## config.mk

```make
export PLATFORM = asap7
export DESIGN_NAME = stack_out_port
export DESIGN_NICKNAME = d
export VERILOG_FILES = /design/src/rtl/stack_io_pkg.sv /design/src/rtl/sync_fifo.sv /design/src/rtl/stack_out_port.sv
export SDC_FILE = /design/constraint.sdc
export NUM_CORES = 1
export LEC_CHECK = 0
export BUFFER_PORTS_ARGS = -buffer_cell BUFx2_ASAP7_75t_R
export CORE_ASPECT_RATIO = 1.1
export CORE_UTILIZATION = 25
export CORNER = BC
export DETAILED_ROUTE_END_ITERATION = 6
export PLACE_DENSITY_LB_ADDON = 0.2
export SETUP_SLACK_MARGIN = 10.0
export SLEW_MARGIN = 20
export SYNTH_ARGS = -nofsm -noshare
export SYNTH_HDL_FRONTEND = slang
export SYNTH_SLANG_ARGS = --single-unit
```

## constraint.sdc

```tcl
# times in ps, capacitances in fF
create_clock -name clk -period 560 [get_ports clk]
set_input_delay 56 -clock clk [delete_from_list [all_inputs] [get_ports clk]]
set_output_delay 56 -clock clk [all_outputs]
set_load 1 [all_outputs]
```

## src/rtl/stack_io_pkg.sv

```systemverilog
// ----------------------------------------------------------------------------
// stack_io_pkg
// Constants shared by the stack processor and its memory-mapped I/O stages.
//   DATA_W_DEFAULT : width of the processor data path and of the I/O bytes
//   ADDR_OUT       : D_mem address of the output byte
//   ADDR_IN        : D_mem address of the input byte
// ----------------------------------------------------------------------------
package stack_io_pkg;

    localparam int DATA_W_DEFAULT = 8;

    localparam logic [7:0] ADDR_OUT = 8'd255;
    localparam logic [7:0] ADDR_IN  = 8'd254;

endpackage : stack_io_pkg

```

## src/rtl/sync_fifo.sv

```systemverilog
// ----------------------------------------------------------------------------
// sync_fifo
// Single-clock FIFO with an explicit occupancy counter. Pops are ignored
// while empty. A push into a full FIFO is accepted only when a pop happens
// in the same cycle; otherwise it is silently refused (the caller decides
// what refusal means).
// Ports:
//   clk, rstN        : clock, asynchronous active-low reset
//   push, wr_data    : write request and data
//   pop              : read request (head removed on the edge)
//   rd_data          : current head, valid only while !empty
//   count            : occupancy 0..DEPTH
//   full, empty      : derived from count
// ----------------------------------------------------------------------------
module sync_fifo
    import stack_io_pkg::*;
#(
    parameter int DATA_W = DATA_W_DEFAULT,
    parameter int DEPTH  = 4
) (
    input  logic                     clk,
    input  logic                     rstN,
    input  logic                     push,
    input  logic [DATA_W-1:0]        wr_data,
    input  logic                     pop,
    output logic [DATA_W-1:0]        rd_data,
    output logic [$clog2(DEPTH):0]   count,
    output logic                     full,
    output logic                     empty
);

    localparam int PTR_W = $clog2(DEPTH);
    localparam int CNT_W = PTR_W + 1;

    logic [DATA_W-1:0] mem_q [DEPTH];
    logic [PTR_W-1:0]  wr_ptr_q, wr_ptr_d;
    logic [PTR_W-1:0]  rd_ptr_q, rd_ptr_d;
    logic [CNT_W-1:0]  count_q, count_d;
    logic              do_push;
    logic              do_pop;

    assign empty   = (count_q == '0);
    assign full    = (count_q == CNT_W'(DEPTH));
    assign do_pop  = pop && !empty;
    // A simultaneous pop frees the slot, so a full FIFO can still take a push.
    assign do_push = push && (!full || do_pop);

    assign rd_data = mem_q[rd_ptr_q];
    assign count   = count_q;

    // DEPTH is a power of two, so pointers wrap naturally on overflow.
    always_comb begin
        wr_ptr_d = wr_ptr_q;
        rd_ptr_d = rd_ptr_q;
        count_d  = count_q;
        if (do_push) begin
            wr_ptr_d = wr_ptr_q + PTR_W'(1);
        end
        if (do_pop) begin
            rd_ptr_d = rd_ptr_q + PTR_W'(1);
        end
        if (do_push && !do_pop) begin
            count_d = count_q + CNT_W'(1);
        end else if (do_pop && !do_push) begin
            count_d = count_q - CNT_W'(1);
        end
    end

    always_ff @(posedge clk or negedge rstN) begin
        if (!rstN) begin
            wr_ptr_q <= '0;
            rd_ptr_q <= '0;
            count_q  <= '0;
        end else begin
            wr_ptr_q <= wr_ptr_d;
            rd_ptr_q <= rd_ptr_d;
            count_q  <= count_d;
        end
    end

    // Storage is intentionally not reset.
    always_ff @(posedge clk) begin
        if (do_push) begin
            mem_q[wr_ptr_q] <= wr_data;
        end
    end

endmodule : sync_fifo

```

## src/rtl/stack_out_port.sv

```systemverilog
// ----------------------------------------------------------------------------
// stack_out_port
// Captures every change of the processor output byte into a FIFO and drains
// it to a consumer over valid/ready. The processor never stalls; values that
// arrive while the FIFO is full (and not popping) are dropped and recorded in
// a sticky overflow flag.
// Ports:
//   clk, rstN            : clock, asynchronous active-low reset
//   cpu_data             : processor output byte (address 255)
//   out_data, out_valid  : FIFO head and non-empty indication
//   out_ready            : consumer accepts head this cycle
//   count                : FIFO occupancy 0..DEPTH
//   overflow             : sticky, a captured value was dropped
// ----------------------------------------------------------------------------
module stack_out_port
    import stack_io_pkg::*;
#(
    parameter int DATA_W = DATA_W_DEFAULT,
    parameter int DEPTH  = 4
) (
    input  logic                   clk,
    input  logic                   rstN,
    input  logic [DATA_W-1:0]      cpu_data,
    output logic [DATA_W-1:0]      out_data,
    output logic                   out_valid,
    input  logic                   out_ready,
    output logic [$clog2(DEPTH):0] count,
    output logic                   overflow
);

    logic [DATA_W-1:0] prev_q, prev_d;
    logic              overflow_q, overflow_d;
    logic              push_evt;
    logic              fifo_full;
    logic              fifo_empty;

    // A push is any change of the output byte; rewriting the same value is
    // invisible here.
    assign push_evt = (cpu_data != prev_q);

    // prev follows cpu_data on every edge; a drop happens only when full and
    // the consumer is not freeing a slot in the same cycle.
    always_comb begin
        prev_d     = cpu_data;
        overflow_d = overflow_q;
        if (push_evt && fifo_full && !(out_ready && !fifo_empty)) begin
            overflow_d = 1'b1;
        end
    end

    always_ff @(posedge clk or negedge rstN) begin
        if (!rstN) begin
            prev_q     <= '0;
            overflow_q <= 1'b0;
        end else begin
            prev_q     <= prev_d;
            overflow_q <= overflow_d;
        end
    end

    sync_fifo #(
        .DATA_W (DATA_W),
        .DEPTH  (DEPTH)
    ) u_fifo (
        .clk     (clk),
        .rstN    (rstN),
        .push    (push_evt),
        .wr_data (cpu_data),
        .pop     (out_ready),
        .rd_data (out_data),
        .count   (count),
        .full    (fifo_full),
        .empty   (fifo_empty)
    );

    assign out_valid = !fifo_empty;
    assign overflow  = overflow_q;

endmodule : stack_out_port

```

==> impl_results.md, run 1 <==
- Fin crit period: between 300 and 400 ps
- Count leader, synth: NAND2x1
- Clock-pin slew on the worst setup and hold paths: 21 ps
- Kind of critical path: reg -> out
- Rows: 44
- Final std cells w/o fill: approximately 350
- Final hold viol count: 0
- Synth warn: 1
- Worst Path Max Fanout: 34
- Final Skew: roughly 2.9 ps
- # diodes: 0
- Static Leak: 19.5 nW
- Max Cap Viol: 0
- Worst VDD drop: approximately 4 mV
- Slew Viols, Final: 0
- Post-synth top cells: NAND2x1 (44), DFFHQNx1 (32), OA21x2 (32)
- CP max-delay cell: DFFASRHQNx1
- CP top delay family: flip-flops
- Synth top area share: around 28%
- PwrDens: approximately 19000 nW/µm²
- Fin worst setup slack: ~250 ps
- Post-synth top area cell: DFFHQNx1
- Largest net degree at the start of global routing: 35
- Final wirelength: 583 µm
- Fmax: between 3000 and 4000 MHz
- Max-slew headroom: around a third
- Main synth FF type: DFFHQNx1
- Area contributors post-synth: DFFHQNx1 (28%), DFFASRHQNx1 (18%), NAND2x1 (11%), OA21x2 (9.7%), AO21x1 (4.7%)
- Grt total ovfl: 0
- Total placed cells including tap cells: roughly 350
- Post-synthesis cell area: approximately 34 µm²
- RSZ-0062 raised after global routing: no
- Die W: approximately 13 µm
- Vias in the first global route: between 1500 and 2000
- Root buf cell: BUFx4
- Post-CTS Setup Bufs: 0
- Starting Density: ~26%
- CTS tree: built
- Layout cell share with drive strength beyond 1: between 30% and 40%
- Min-delay worst type: in -> async
- DP Worst Slack: between 200 and 300 ps
- DRT antenna net count: 0
- Unique masters post-synth: 28
- Mapped Cells: roughly 230
- Final period util: 55.7%
- CP bufs+invs: 1
- Die Ht: 14.2 µm
- WP data arrival: 256 ps
- Initial DRC Count: 46
- CP Capture Type: primary output
- GR Util All Layers: roughly 4%
- M3 wire len: roughly 270 µm
- Core box area: approximately 130 µm²
- CTS max path bufs: 2
- Clk Latency, worst-skew pair: ~43 ps
- Final setup viols: 0
- First-pass GRT wire length: roughly 920 µm
- Vias: between 1500 and 2000
- CTS Hold Bufs: 0
- Synth Register Bits: 48
- DP HPWL: 384 µm
- M2 wire length: 261 µm
- Post-CTS Resized: 0
- Avg Inst Size Synth: ~0.15 µm²
- Req. time, crit path: between 500 and 600 ps
- Residual DRC count: 0
- Drt pass-1 iters: 2
- PortBufs: 23
- Wirelength per Cell: 1.65 µm
- # H-tree levels: 2
- Sequential fraction of the synthesis area: between 40% and 50%
- Worst-Margin Slew: about 210 ps
- Worst path max stage delay: about 120 ps
- Routed vias/inst: roughly 5.7
- Startpoint Class: register
- I/O Pins: 24
- Overall power: between 0.7 and 0.8 mW
- Num CTS Buffers: 5
- Die area: ~190 µm²
- Setup TNS: 0 ps
- GP Congestion: 0.497
- Area growth, synth to finish: 11.0%
- Status: completed
- Nets: around 280
- CP cell instances: OA211x2, AO21x1, BUFx2
- Clock sinks: 48
- Asr flop ratio synth: 33.3%
- M4 wire length: 31 µm
## cell type report
| cell class | count | area [µm²] |
|---|---|---|
| fill | 623 | 93.4 |
| tap | 88 | 2.57 |
| inverter | 24 | 1.05 |
| tie | 16 | 0.700 |
| timing repair buffer | 23 | 1.68 |
| clock inverter | 1 | 0.0729 |
| sequential | 48 | 15.4 |
| clock buffer | 7 | 0.816 |
| multi-input combinational | 146 | 15.2 |
## worst paths after layout
kind / from / end / slack [ps] / depth (start not counted)
worst max-delay path: u_fifo.rd_ptr_q[0]$_DFFE_PN0P_ / out_data[7] / 248 / 3
worst min-delay path: rstN / u_fifo.count[2]$_DFFE_PN0P_ / 16 / 1
worst max register to register: u_fifo.count[2]$_DFFE_PN0P_ / u_fifo.count[2]$_DFFE_PN0P_ / 322 / 8
worst min register to register: u_fifo.mem_q[0][5]$_DFFE_PP_ / u_fifo.mem_q[0][5]$_DFFE_PP_ / 45 / 2
max in group asynchronous: rstN / prev_q[7]$_DFF_PN0_ / 531 / 1
min in group clk: cpu_data[0] / prev_q[0]$_DFF_PN0_ / 16 / 1
## through the flow
step | hold slack (ps) | utilization, % | area (µm²)
final | 16.0 | 28.7 | 37.5
after global routing | 15.0 | 28.7 | 37.5
after CTS | 15.2 | 28.7 | 37.5
after detailed placement | 44.8 | 28.0 | 36.6
after global placement | 45.0 | 28.0 | 36.6
after floorplan | 39.1 | - | 34.5
## cells by family after synthesis
family	Yosys count	synth area share [%]
buffers and inverters	38	9.27
other	1	0.129
and+or+nand+nor	64	16.9
DFF	48	45.5
xor gates and xnor gates	13	6.55
AOI/OAI and AO/OA	68	21.0
adders and majority gates	1	0.604
## layout by cell type (no fill, tap or decap), drive strengths merged
master and count:
OAI21 1, AO21 18, XNOR2 4, INV 25, OAI22 1, NAND2 44
OA21 32, XOR2 9, AND2 2, OR2 4, OA211 9, AO221 4
FA 1, AND4 2, NAND3 1, BUF 30, AND3 1, AO32 1
TIEHI 16, DFFHQN 32, AOI21 2, DFFASRHQN 16, NOR2 10
## power breakdown
part,internal [mW],total [mW],switching [mW]
Clock,0.0368,0.0797,0.0429
Combinational,0.198,0.340,0.142
Sequential,0.229,0.296,0.0671
Total,0.464,0.716,0.252
## layer usage
metal | global-route usage (%) | part of all wire [%] | vias to the layer above
M1 | - | - | 784
M5 | 1.25 | 3.1 | 0
M7 | 0 | 0 | -
M4 | 1.60 | 5.3 | 18
M3 | 7.55 | 47 | 51
M6 | 0 | 0 | 0
M2 | 9.32 | 45 | 1146
## state kept, by name (all words and copies together), names as in the netlist
| register | cells |
|---|---|
| u_fifo.wr_ptr_q | 2 |
| u_fifo.count | 3 |
| overflow | 1 |
| prev_q | 8 |
| u_fifo.mem_q | 32 |
| u_fifo.rd_ptr_q | 2 |
Note: power is estimated with default switching activity, not from simulation.
==> inputs of run 2 (changes only) <==
==> constraint.sdc (replaced) <==
# times in ps, capacitances in fF
create_clock -name clk -period 280 [get_ports clk]
set_input_delay 28 -clock clk [delete_from_list [all_inputs] [get_ports clk]]
set_output_delay 28 -clock clk [all_outputs]
set_load 1 [all_outputs]
==> run 2 against run 1 <==
  * Sequential power increased by 87%
  * Design area grew 4.5%
  * Count of clock-buffer cells in the layout did not move
  * Non-clock buffer count is 22 higher
  * Sequential share of layout area shrank 1.8 points
  * Register-to-register slack lost 280 ps
  * Critical endpoint is now u_fifo.count[2]$_DFFE_PN0P_
  * Final cell count is 6.2% higher
  * Global-route usage is 0.19 points higher
  * First-iteration DRC count down 8.7%
  * Combinational power grew 120%
  * Total power increased by 100%
  * Worst setup slack got worse by 200 ps
==> impl_results.md, run 2 (synthesis gave the netlist of run 1 again) <==
- Status: completed
- Rows: 44 (unchanged)
- GR Util All Layers: 4.21% (+0.19 points)
- M2 wire length: 279 µm (+6.9%)
- Core box area: 131 µm² (unchanged)
- First-pass GRT wire length: 955 µm (+3.8%)
- Residual DRC count: 0 (unchanged)
- GP Congestion: 0.488 (-1.7%)
- PwrDens: 36900 nW/µm² (+93%)
- Drt pass-1 iters: 4 (+2)
- DRT antenna net count: 0 (unchanged)
- CP cell instances: NOR2x1, AO32x1, AO21x1, FAx1, INVx1, OR2x2, OAI22x1, XNOR2x2
- Wirelength per Cell: 1.60 µm (-3.3%)
- Req. time, crit path: 313 ps (-191 ps)
- CTS tree: built
- Fin crit period: roughly 240 ps
- # diodes: 0 (unchanged)
- Post-CTS Resized: 0 (unchanged)
- Worst path max stage delay: 56 ps (-65 ps)
- Final period util: ~84%
- Largest net degree at the start of global routing: 23 (-34%)
- Clk Latency, worst-skew pair: 43 ps (about the same)
- Nets: 298 (+8.0%)
- Commonest non-fill, non-tap cell in the layout: NAND2x1
- Static Leak: 20.7 nW (+5.9%)
- Final setup viols: 0 (unchanged)
- Fmax: between 4000 and 5000 MHz
- Startpoint Class: register
- Initial DRC Count: 42 (-8.7%)
- Routed vias/inst: 5.40 (-4.6%)
- Vias in the first global route: 1868 (+0.43%)
- Vias: 2026 (+1.4%)
- Num CTS Buffers: 5 (unchanged)
- Largest Register: u_fifo.mem_q
- Slew Viols, Final: 0 (unchanged)
- Final wirelength: 599 µm (+2.7%)
- Max-slew headroom: 65.8% (+31 points)
- Worst Path Max Fanout: 6 (-82%)
- Kind of critical path: reg -> reg
- Max Cap Viol: 0 (unchanged)
- Final hold viol count: 0 (unchanged)
- Die W: 13.1 µm (unchanged)
- I/O Pins: 24 (unchanged)
- CP max-delay cell: DFFASRHQNx1
- DP HPWL: 388 µm (+0.83%)
- Area growth, synth to finish: 15.9%
- Die area: 186 µm² (unchanged)
- Setup TNS: 0 ps (unchanged)
- CP Capture Type: register
- Die Ht: 14.2 µm (unchanged)
- Starting Density: 25.8% (unchanged)
- Worst-Margin Slew: 110 ps (-98.6 ps)
- PortBufs: 23 (unchanged)
- M3 wire len: 272 µm (unchanged)
- Clock sinks: 48 (unchanged)
- Util after Layout: 29.9% (+1.3 points)
- Min-delay worst type: in -> reg
- CTS max path bufs: 2 (unchanged)
- Most frequent cells in the layout: NAND2x1 (44), BUFx2 (39), OA21x2 (32), DFFHQNx1 (32), INVx1 (24)
- WP data arrival: 269 ps (+13 ps)
- Root buf cell: BUFx4
- M4 wire length: 30 µm (-3.2%)
- RSZ-0062 raised after global routing: no
- Final Skew: 2.61 ps (-0.306 ps)
- Layout cell share with drive strength beyond 1: 36.9% (+5.2 points)
- Max FFs per register: 32 (unchanged)
- Worst VDD drop: 6.47 mV (+66%)
- # H-tree levels: 2 (unchanged)
- Grt total ovfl: 0 (unchanged)
- Clock-pin slew on the worst setup and hold paths: 20 ps (about the same)
-- run 2: final timing paths --
check                                              from                            to  slack, ps  cells past startpoint
max                         u_fifo.count[2]$_DFFE_PN0P_   u_fifo.count[2]$_DFFE_PN0P_         44                      8
min in group asynchronous                          rstN   u_fifo.count[1]$_DFFE_PN0P_          8                      3
min reg2reg                u_fifo.mem_q[3][6]$_DFFE_PP_  u_fifo.mem_q[3][6]$_DFFE_PP_         45                      2
max reg2reg                 u_fifo.count[2]$_DFFE_PN0P_   u_fifo.count[2]$_DFFE_PN0P_         44                      8
max in group asynchronous                          rstN           prev_q[2]$_DFF_PN0_        232                      4
min                                         cpu_data[6]           prev_q[6]$_DFF_PN0_          2                      2
-- run 2: per-layer routing --
layer  vias to the layer above  track usage [%]  part of all wire (%)
M1                         827                -                     -
M2                        1131             10.3                    47
M3                          50             7.70                    45
M4                          18             1.29                   5.0
M5                           0             1.32                   2.7
M6                           0                0                     0
M7                           -                0                     0
-- run 2: layout make-up --
| class | count | area [µm²] |
|---|---|---|
| Fill cell | 635 | 91.7 |
| Sequential cell | 48 | 15.4 |
| Multi-Input combinational cell | 146 | 15.2 |
| Timing Repair Buffer | 45 | 3.37 |
| Tap cell | 88 | 2.57 |
| Inverter | 24 | 1.05 |
| Clock buffer | 7 | 0.802 |
| Tie cell | 16 | 0.700 |
| Clock inverter | 1 | 0.0729 |
-- run 2: timing repair --
item                      4_1_cts  5_1_grt
hold buffers                   15        1
hold endpoints to repair       24        1
setup buffers                   0        0
-- run 2: power breakdown --
part / switching [mW] / leakage [nW] / total (mW) / internal, mW
sequential: 0.0954 / 6.56 / 0.554 / 0.458
clock: 0.0858 / 0.669 / 0.155 / 0.0696
combinational: 0.329 / 13.4 / 0.737 / 0.407
total: 0.510 / 20.7 / 1.45 / 0.935
-- run 2: worst max-delay path: cells and delay by family, from the launching register on --
family | cells | cell delay, ps
AO/OA/AOI/OAI | 3 | 65
flip-flops | 1 | 56
AND/OR/NAND/NOR | 2 | 42
adder cells (fa/ha/maj) | 1 | 28
XOR/XNOR | 1 | 24
buffers and inverters | 1 | 9
-- run 2: through the flow --
step	area, µm²	hold slack [ps]	instances	setup slack [ps]	total power, mW
floorplan	34.5	11.1	248	54.8	1.26
global placement	37.1	35.7	351	49.3	1.30
detailed placement	37.1	35.8	351	45.4	1.30
CTS	39.1	0.757	374	44.0	1.46
global route	39.2	0.381	375	35.7	1.51
finish	39.2	1.90	375	43.5	1.45
